## src/rtl/fadd_wb.sv

```systemverilog
// fadd_wb: tracks destination tags of issued fadd ops through a LAT-stage shadow pipeline,
// pairs each tag with the fpu result on its ready pulse, and buffers {tag, data} in an in-order
// writeback FIFO. A credit pool of DEPTH covers ops in flight plus buffered results.
// Optional feature: define FADD_WB_BYPASS_EN to forward a result straight to the writeback port
// when the FIFO is empty.
module fadd_wb #(
    parameter int unsigned LAT   = 3,
    parameter int unsigned DEPTH = 4,
    parameter int unsigned TAG_W = 6
) (
    input  logic             clk,
    input  logic             rst,
    input  logic             issue_valid,
    input  logic [TAG_W-1:0] issue_tag,
    output logic             issue_ok,
    input  logic             fpu_ready,
    input  logic [31:0]      fpu_c,
    output logic             wb_valid,
    output logic [TAG_W-1:0] wb_tag,
    output logic [31:0]      wb_data,
    input  logic             wb_ack,
    output logic             busy,
    output logic             err
);

    localparam int unsigned   CW      = $clog2(DEPTH) + 1;
    localparam int unsigned   PW      = (DEPTH > 1) ? $clog2(DEPTH) : 1;
    localparam logic [PW-1:0] LastPtr = PW'(DEPTH - 1);
    localparam logic [CW-1:0] DepthC  = CW'(DEPTH);

    logic [LAT-1:0]   pipe_valid_q;
    // Marks pipeline slots that held an op when reset hit, so its late ready pulse is ignored.
    logic [LAT-1:0]   ghost_q;
    logic [TAG_W-1:0] pipe_tag_q [LAT];
    logic [TAG_W-1:0] mem_tag_q  [DEPTH];
    logic [31:0]      mem_data_q [DEPTH];
    logic [PW-1:0]    wr_ptr_q, rd_ptr_q;
    logic [CW-1:0]    count_q, count_d;
    logic [CW-1:0]    inflight_q, inflight_d;
    logic             err_q, err_d;

    logic        tail_valid, tail_ghost, accept, capture;
    logic        fifo_pop, fifo_push, push_drop, bypass_take;
    logic [CW:0] used;

    function automatic logic [PW-1:0] ptr_inc(input logic [PW-1:0] p);
        return (p == LastPtr) ? '0 : p + PW'(1);
    endfunction

    // Credit check uses registered counters only.
    assign used     = {1'b0, inflight_q} + {1'b0, count_q};
    assign issue_ok = (used < {1'b0, DepthC});
    assign busy     = (inflight_q != '0) | (count_q != '0);
    assign err      = err_q;

    // Next-state for counters and error flag, plus push/pop decisions.
    always_comb begin
        accept     = issue_valid & issue_ok;
        tail_valid = pipe_valid_q[LAT-1];
        tail_ghost = ghost_q[LAT-1];
        capture    = tail_valid & fpu_ready;
        fifo_pop   = (count_q != '0) & wb_ack;
`ifdef FADD_WB_BYPASS_EN
        bypass_take = capture & (count_q == '0) & wb_ack;
`else
        bypass_take = 1'b0;
`endif
        push_drop = capture & ~bypass_take & (count_q == DepthC) & ~fifo_pop;
        fifo_push = capture & ~bypass_take & ~push_drop;

        inflight_d = inflight_q;
        if (accept) begin
            inflight_d = inflight_d + CW'(1);
        end
        // The tail leaves the pipeline every cycle, captured or not, so its credit moves on.
        if (tail_valid) begin
            inflight_d = inflight_d - CW'(1);
        end

        count_d = count_q;
        if (fifo_push && !fifo_pop) begin
            count_d = count_q + CW'(1);
        end else if (!fifo_push && fifo_pop) begin
            count_d = count_q - CW'(1);
        end

        err_d = err_q
              | (issue_valid & ~issue_ok)
              | (fpu_ready & ~tail_valid & ~tail_ghost)
              | (tail_valid & ~fpu_ready)
              | push_drop;
    end

    // Writeback port: FIFO head, or the live result when bypassing an empty FIFO.
    always_comb begin
        wb_valid = (count_q != '0);
        wb_tag   = wb_valid ? mem_tag_q[rd_ptr_q] : '0;
        wb_data  = wb_valid ? mem_data_q[rd_ptr_q] : '0;
`ifdef FADD_WB_BYPASS_EN
        if ((count_q == '0) && capture) begin
            wb_valid = 1'b1;
            wb_tag   = pipe_tag_q[LAT-1];
            wb_data  = fpu_c;
        end
`endif
    end

    // Control state: valid pipeline, counters, pointers and sticky error.
    always_ff @(posedge clk) begin
        if (rst) begin
            pipe_valid_q <= '0;
            ghost_q[0]   <= 1'b0;
            for (int i = 1; i < LAT; i++) begin
                ghost_q[i] <= ghost_q[i-1] | pipe_valid_q[i-1];
            end
            inflight_q <= '0;
            count_q    <= '0;
            wr_ptr_q   <= '0;
            rd_ptr_q   <= '0;
            err_q      <= 1'b0;
        end else begin
            pipe_valid_q[0] <= accept;
            ghost_q[0]      <= 1'b0;
            for (int i = 1; i < LAT; i++) begin
                pipe_valid_q[i] <= pipe_valid_q[i-1];
                ghost_q[i]      <= ghost_q[i-1];
            end
            inflight_q <= inflight_d;
            count_q    <= count_d;
            err_q      <= err_d;
            if (fifo_push) begin
                wr_ptr_q <= ptr_inc(wr_ptr_q);
            end
            if (fifo_pop) begin
                rd_ptr_q <= ptr_inc(rd_ptr_q);
            end
        end
    end

    // Datapath storage: tag shift pipeline and FIFO entries need no reset.
    always_ff @(posedge clk) begin
        pipe_tag_q[0] <= issue_tag;
        for (int i = 1; i < LAT; i++) begin
            pipe_tag_q[i] <= pipe_tag_q[i-1];
        end
        if (!rst && fifo_push) begin
            mem_tag_q[wr_ptr_q]  <= pipe_tag_q[LAT-1];
            mem_data_q[wr_ptr_q] <= fpu_c;
        end
    end

endmodule

```

## config.mk

```make
export PLATFORM = ihp-sg13g2
export DESIGN_NAME = fadd_wb
export DESIGN_NICKNAME = d
export VERILOG_FILES = /design/src/rtl/fadd_wb.sv
export SDC_FILE = /design/constraint.sdc
export NUM_CORES = 1
export LEC_CHECK = 0
export BUFFER_PORTS_ARGS = -buffer_cell sg13g2_buf_4
export CAP_MARGIN = 10
export CORE_AREA = 18 18 163 224
export DETAILED_ROUTE_END_ITERATION = 8
export DIE_AREA = 0 0 181 242
export GPL_TIMING_DRIVEN = 0
export PLACE_DENSITY = 0.8
export SKIP_LAST_GASP = 1
export SLEW_MARGIN = 15
export SYNTH_ARGS = -nofsm -noshare
export SYNTH_HDL_FRONTEND = slang
export SYNTH_SLANG_ARGS = --single-unit
```

## constraint.sdc

```tcl
create_clock -name clk -period 1.2 [get_ports clk]
set_input_delay 0.12 -clock clk [delete_from_list [all_inputs] [get_ports clk]]
set_output_delay 0.12 -clock clk [all_outputs]
set_load 0.02 [all_outputs]
```

* Yosys cells after proc, flatten, opt, wreduce, memory -nomap -nowiden
Memories as Yosys holds them, arrays and structs flattened. A register that Yosys moved wholly into a read port is not among the register bits. Index checks and enable logic that the tools add are counted.
Word-level totals: register bits 17, memory bits (writable) 170, memories kept 3
Memories:
- mem_data_q | depth 4, width 32, read ports 1, clocked after Yosys merged registers in 1, wr ports 1, line 36 | logic [31:0] mem_data_q [DEPTH];
- mem_tag_q | depth 4, width 6, read ports 1, clocked after Yosys merged registers in 1, wr ports 1, line 35 | logic [TAG_W-1:0] mem_tag_q [DEPTH];
- pipe_tag_q | depth 3, width 6, read ports 3, clocked after Yosys merged registers in 0, wr ports 3, line 34 | logic [TAG_W-1:0] pipe_tag_q [LAT];
Operators by class: $add $sub $neg 7, magnitude comparators 1, equal/unequal tests 3, mux-type cells 15, bitwise gates (word level) 23, reduce and logical (&&, ||, !) cells 9
Operator list (number):
- $mux W32 | 1
- $mux W3 | 5
- $mux W2 | 6
- $and A1 B1 Y1 | 10
- $or A1 B1 Y1 | 7
- $add A3 B1 Y3 const B | 2
- $mux W6 | 1
- $not A1 Y1 | 6
- $reduce_bool A3 Y1 | 2
- $sub A3 B1 Y3 const B | 2
- $add A2 B1 Y2 const B | 2
- $add A3 B3 Y4 | 1
- $eq A2 B2 Y1 const B | 2
- $lt A4 B3 Y1 const B | 1
- $eq A3 B3 Y1 const B | 1
- $logic_and A1 B1 Y1 | 3
- $logic_not A1 Y1 | 3
- $mux W1 | 2
- $reduce_bool A2 Y1 | 1

* Logic depth before layout (Yosys ltp)
Gate-level depths: netlist of run 1.
depth after elaboration 10, mapped depth 8

* Worst setup path after synthesis of run 1
OpenSTA, ideal clock, no wires.
path type reg2reg, start register pipe_valid_q[2], end memory mem_data_q[1][0], arrival 1.019 ns, required time 1.082 ns, slack 0.064 ns, cell stages (with the launch flop) 9, buffers on the path 4, clock period less this slack 1.136 ns, path through dfrbpq_1 -> buf_8 -> nand2_2 -> a21o_2 -> or4_1 -> buf_4 -> buf_16 -> buf_16 -> mux2_1
Between the ends: word-level cells in the longest chain between the ends 8
Ends and longest elaborated chain:
- start, declared | line 31 | logic [LAT-1:0] pipe_valid_q;
- start signal, assigned by index | line 125 | pipe_valid_q[i] <= pipe_valid_q[i-1];
- $and A1 B1 Y1 * | line 61 | capture = tail_valid & fpu_ready;
- $and A1 B1 Y1 (2 in a row) | line 68 | push_drop = capture & ~bypass_take & (count_q == DepthC) & ~fifo_pop;
- $not A1 Y1 | line 69 | fifo_push = capture & ~bypass_take & ~push_drop;
- $and A1 B1 Y1 * | line 69
- $logic_and A1 B1 Y1 * | line 146 | if (!rst && fifo_push) begin
- $mux W1 * | line 146
- $mux W1 (not written as such) * | line 148 | mem_data_q[wr_ptr_q] <= fpu_c;
- end, declared | line 36
Every way passes the cells marked *; elsewhere a longest branch is shown, timed or not.

* Worst setup path in the final report of run 1
start register count_q[1], end output port busy
Between the ends: word-level cells in the longest chain between the ends 2
Ends and longest elaborated chain:
- start, declared | line 38 | logic [CW-1:0] count_q, count_d;
- start signal, assigned | line 129 | count_q <= count_d;
- $reduce_bool A3 Y1 | line 53 | assign busy = (inflight_q != '0) | (count_q != '0);
- $or A1 B1 Y1 | line 53
- end, declared | line 22 | output logic busy,
No other way between the ends.

==> results.ini, run 1 <==
[min_path]
hold_start=rst
whs_path_depth=3
hold_end=count_q[2]$_SDFFE_PP0P_
hold_class=input pin to flip-flop

[sta]
slew-limit-headroom=0.907
timing.fmax_ghz=0.687
hold_slack_ps=48.9
setup_violations=191
layout_setup_ws_ps=-255
finClkSkew_ps=15.6
fin_crit_ps=1460
drv_fanout=1
hold_viol=0
min_period_over_period=1.21
worst_pin_slew_ps=233
rsz0062_at_grt=yes
slew_violations=0
tns_ps=-32440

[finish]
fin_cells=1014
nets=1055
drive_above_1_share=0.264
fin_util=0.795
syn_to_final_growth_pct=52.4
finalInstanceArea_mm2=0.0234
antenna_cells=0

[placement]
dp_cells=851
pre_cts_ws_ps=-831
globalplace.congestion=0.504
portBuffers=83
placedInstanceArea_mm2=0.0182
dp_hpwl_mm=20.6

[worst_setup_path]
cp.arrival_ps=1340
start_kind=flip-flop
r2r-end=mem_tag_q[0][5]$_DFFE_PP_
reg2reg_slack_ps=-260
critPathKind=flip-flop to output pin
critPathRequiredTime_ps=1080
cp_max_fo=5
crit_path_end_kind=output pin
ff2ff_path_depth=11
timing.rr.start=count_q[0]$_SDFFE_PP0P_

[power]
finalPower_mw=15.9
power.density_mw_per_mm2=679
p_leak_nw=674
ir_drop_v=0.00564

[synthesis]
synthTopCellsByCount=dfrbpq_1 (188), mux2_1 (153), and2_1 (39), mux4_1 (38), buf_1 (16)
avgSynthCellArea_um2=28.0
synth_cell_type_count=34
netlist.area_leader.share=0.599
synthTopCellsByArea=dfrbpq_1 (60%), mux2_1 (18%), mux4_1 (9.4%)
ys_seq_elements=188
ys.flop_type=dfrbpq_1
synth_most_common_cell=dfrbpq_1
synthesis.area_mm2=0.0154
yosysSeqAreaShare=0.599
synth_cells=549
yosysWarningCount=2
yosysTopAreaCell=dfrbpq_1

[global_routing]
antenna_found_initial=0
grt_max_degree=17
grt_pass1_wl_mm=48.1
grt_util_all_layers=0.0986
overflow=0
grt_pass1_vias=6163

[clock_tree]
clkSlewWorstSetupHoldPaths_ps=30
insertion_delay_ps=380
clockRootBuffer=buf_8
cts_sinks=188
max-clock-path-buffers=3
cts_tree=done
cts_max_level=5
cts_made_buffers=49

[routing]
wl_metal4_mm=2.15
drc=0
ant_nets=0
via_count=6165
wire_per_inst_um=35.8
firstDrtPassIters=5
wl_mm=36.3
first_iter_violations=461
wl_metal2_mm=21.4
via_per_inst=6.08
wl_metal3_mm=12.7

[job]
maxCapViolCount=0

[floorplanning]
io_pins=85
die_h_um=242
tapCellCount=0
core_mm2=0.0295
rows=54
die_w_um=181
start_util=0.522
dieArea_mm2=0.0438

[run_status]
outcome=finished, violations left
violations=max-fanout violations, negative setup slack

==> layout by cell type, fill, tap and decap left out, types with 3 or more instances in the layout <==
cell type / count
xor2_1: 4
mux2_1: 153
dfrbpq_2: 6
buf_16: 72
mux4_1: 38
tiehi: 188
nor2_1: 12
buf_1: 40
buf_2: 11
dfrbpq_1: 182
and2_1: 22
nor2b_1: 4
nand4_1: 3
or4_1: 3
and2_2: 17
inv_1: 11
buf_4: 65
buf_8: 89
a21o_1: 4
o21ai_1: 5
a21oi_1: 4
nand2b_1: 3
nand3_1: 5
dlygate4sd3_1: 41
nand3b_1: 4
nand2_1: 7
==> critical path, stage by stage (launching register included) <==
cell and delay, ps:
dfrbpq_2 210, or3_2 250, buf_8 110, buf_16 70
or4_1 220, buf_8 90
==> kinds of logic (layout without fill, tap and decap cells) <==
| kind of cell | count (synthesis) | in the layout | synth area share |
|---|---|---|---|
| multiplexers | 191 | 191 | 0.275 |
| other | 1 | 188 | 0.000472 |
| buffers and inverters | 51 | 329 | 0.0507 |
| XOR/XNOR | 6 | 6 | 0.00566 |
| flip-flops | 188 | 188 | 0.599 |
| AO/OA/AOI/OAI | 20 | 20 | 0.0144 |
| AND/OR/NAND/NOR | 92 | 92 | 0.0553 |
==> final cells by class <==
class / count / area (µm²)
sequential: 188 / 9220
fill: 859 / 6050
multi-input combinational: 309 / 5430
timing repair buffer: 233 / 4760
clock buffer: 49 / 1500
tie: 188 / 1360
buffer: 36 / 1110
inverter: 7 / 38.1
clock inverter: 4 / 21.8
==> sequential cells by signal (all words and copies together), names as in the netlist, named ones only <==
name          cells
rd_ptr_q          2
ghost_q           2
wr_ptr_q          2
count_q           3
mem_tag_q        24
pipe_valid_q      3
pipe_tag_q       18
err               1
mem_data_q      128
inflight_q        3
==> power breakdown <==
| part | internal, mW | switching [mW] |
|---|---|---|
| Sequential | 8.86 | 0.127 |
| Clock | 3.97 | 2.09 |
| Combinational | 0.543 | 0.325 |
| Total | 13.4 | 2.54 |
==> worst max-delay path by stage <==
stage / cells past startpoint / slack [ps] / start / to
finish: 5 / -260 / count_q[1]$_SDFFE_PP0P_ / busy
global route: 5 / -340 / count_q[1]$_SDFFE_PP0P_ / busy
CTS: 6 / -270 / count_q[2]$_SDFFE_PP0P_ / busy
detailed placement: 10 / -830 / count_q[2]$_SDFFE_PP0P_ / mem_tag_q[1][2]$_DFFE_PP_
global placement: 5 / -180 / flip-flop / wb_data[20]
floorplan: 8 / 60 / pipe_valid_q[2]$_SDFF_PP0_ / mem_data_q[1][0]$_DFFE_PP_
==> per-layer routing <==
metal,global-route usage,vias to the layer above,part of all wire
Metal2,0.287,2980,0.59
Metal4,0.00414,3,0.059
Metal5,0,-,0.00036
Metal3,0.125,255,0.35
Metal1,-,2927,-
==> what timing repair did <==
| item | in CTS | in global routing |
|---|---|---|
| hold buffers | 42 | 0 |
| setup endpoints to repair | 179 | 189 |
| resized for setup | 180 | 93 |
| setup buffers | 47 | 34 |
| endpoints found under the hold margin | 137 | 0 |
| pin swaps | 13 | 16 |
No activity file was read; power rests on OpenSTA's default activity.
==> run 2: changes to the inputs <==
CTS_BUF_LIST = sg13g2_buf_16   (was default)
==> run 2 against run 1 <==
The run still ends with max-fanout violations, negative setup slack unresolved. Clock skew up 13 ps. Global-route usage up 0.076 points. Via count decreased by 0.26%. Sequential cell count unchanged. Wire length increased by 0.21%. Cell area increased by 0.46%. Sequential power barely moved. Maximum frequency increased by 5.7%. Critical path depth up 4. Setup slack gained 79 ps. Critical endpoint is now mem_tag_q[1][4]$_DFFE_PP_. Largest power group unchanged.
==> results.ini, run 2 (same netlist as run 1, synthesis figures left out) <==
[run_status]
outcome=finished, violations left
violations=max-fanout violations, negative setup slack

[worst_setup_path]
crit_path_end_kind=flip-flop
cp_max_fo=8
crit_path_top_delay_cell=or4_1
path_cells=nor2b_2 -> a21o_2 -> or4_1 -> buf_8 -> buf_16 -> buf_16 -> buf_16 -> buf_16 -> mux2_1
cpMostUsedCell=buf_16
cp-startpoint=count_q[2]$_SDFFE_PP0P_
cp.arrival_ps=1530
cp_top_family=buffers and inverters
timing.rr.start=count_q[2]$_SDFFE_PP0P_
critPathMaxStageDelay_ps=220
crit_buf_inv=5
critPathRequiredTime_ps=1360
start_kind=flip-flop
critPathKind=flip-flop to flip-flop

[routing]
via_per_inst=6.33
wl_mm=36.4
drc=0
firstDrtPassIters=5
ant_nets=0
via_count=6149
first_iter_violations=525
wire_per_inst_um=37.4

[power]
p_leak_nw=673
ir_drop_v=0.00874
power_switching_share=0.156
intPower_mw=15.3
pwr-share-comb=0.043
power.density_mw_per_mm2=769
pwr-share-seq=0.497
power.switching_mw=2.83
pwr-share-clk=0.459

[clock_tree]
clkSlewWorstSetupHoldPaths_ps=20
cts_made_buffers=49
cts_max_level=5
clockRootBuffer=buf_16
cts_sinks=188
max-clock-path-buffers=3
cts_tree=done
insertion_delay_ps=300

[sta]
hold_slack_ps=22.3
hold_viol=0
rsz0062_at_grt=yes
finClkSkew_ps=28.3
fin_crit_ps=1380
worst_pin_slew_ps=192
slew-limit-headroom=0.923
setup_violations=175
min_period_over_period=1.15
timing.fmax_ghz=0.727
layout_setup_ws_ps=-176
tns_ps=-18730
drv_fanout=1
slew_violations=0

[finish]
finalInstanceArea_mm2=0.0236
final_cell_mix=tiehi (188), dfrbpq_1 (181), mux2_1 (153)
nets=1013
largest_registers=mem_data_q: 128 flops, mem_tag_q: 24 flops, pipe_tag_q: 18 flops
layout_commonest_cell=tiehi
top_register=mem_data_q
syn_to_final_growth_pct=53.1
fin_cells=972
largest_reg_flops=128
fin_util=0.799
antenna_cells=0
drive_above_1_share=0.270

[placement]
globalplace.congestion=0.504
dp_cells=851
dp_hpwl_mm=20.6
portBuffers=83
placedInstanceArea_mm2=0.0182

[global_routing]
grt_pass1_vias=6125
grt_pass1_wl_mm=48.3
grt_max_degree=17
antenna_found_initial=0
overflow=0
grt_util_all_layers=0.0994

[floorplanning]
dieArea_mm2=0.0438
start_util=0.522
rows=54
tapCellCount=0
die_h_um=242
core_mm2=0.0295
die_w_um=181
io_pins=85

[min_path]
hold_class=input pin to flip-flop
hold_start=fpu_c[2]

[job]
maxCapViolCount=0

==> run 2: cell count changes in the layout (fill, tap and decap cells not counted), sizes merged <==
cell,change
dlygate4sd3,-34
buf,-8
==> run 2: layout make-up <==
class                   instances  area, µm²
clock buffers                  49       2220
clock inverters                 4       21.8
fillers                       859       5940
tie cells                     188       1360
flip-flops and latches        188       9220
repair buffers                194       4240
multi-input cells             309       5420
inverters                       7       39.9
plain buffers                  33       1030
==> run 2: path summary, 6_finish.rpt <==
kind | slack, ps | depth (start not counted) | endpoint
setup reg to reg | -180 | 9 | mem_tag_q[1][4]$_DFFE_PP_
hold reg to reg | 190 | 0 | pipe_tag_q[0][11]$_DFF_P_
setup / recovery | -180 | 9 | mem_tag_q[1][4]$_DFFE_PP_
hold / removal | 20 | 2 | mem_data_q[2][2]$_DFFE_PP_
==> run 2: power by group through the flow <==
stage | Clock [mW] | Combinational (mW) | Sequential (mW)
2_1_floorplan | 0 | 0.483 | 9.00
3_3_place_gp | 0 | 0.635 | 9.02
3_5_place_dp | 0 | 0.662 | 9.04
4_1_cts | 8.23 | 0.713 | 8.98
5_1_grt | 8.60 | 0.837 | 9.02
6_report | 8.31 | 0.785 | 9.01
==> run 2: per-layer routing <==
| layer | vias to the layer above | global-route usage | wire, µm | part of all wire |
|---|---|---|---|---|
| Metal3 | 310 | 0.128 | 13000 | 0.36 |
| Metal5 | - | 0 | 0 | 0 |
| Metal4 | 0 | 0.00414 | 2430 | 0.067 |
| Metal2 | 3000 | 0.286 | 21000 | 0.58 |
| Metal1 | 2839 | - | - | - |
==> run 2: repair_timing <==
action                                  4_1_cts  5_1_grt
endpoints found under the hold margin         6        1
pin swaps                                    11       16
endpoints found under the setup margin      179      196
hold buffers                                  6        1
gates resized for setup                     184       92
setup buffers                                47       32
==> run 2: worst reg2reg max path, stage by stage, from the launching register on <==
cell	delay, ps
dfrbpq_2	190
nor2b_2	90
a21o_2	160
or4_1	220
buf_8	110
buf_16	80
buf_16	80
buf_16	80
buf_16	80
mux2_1	150
==> run 2: per-stage QoR <==
step | total power, mW | setup WS (ps)
after floorplan | 9.48 | 63.5
after global placement | 9.65 | -182
after detailed placement | 9.70 | -831
after CTS | 17.9 | -193
after global routing | 18.5 | -318
final | 18.1 | -176
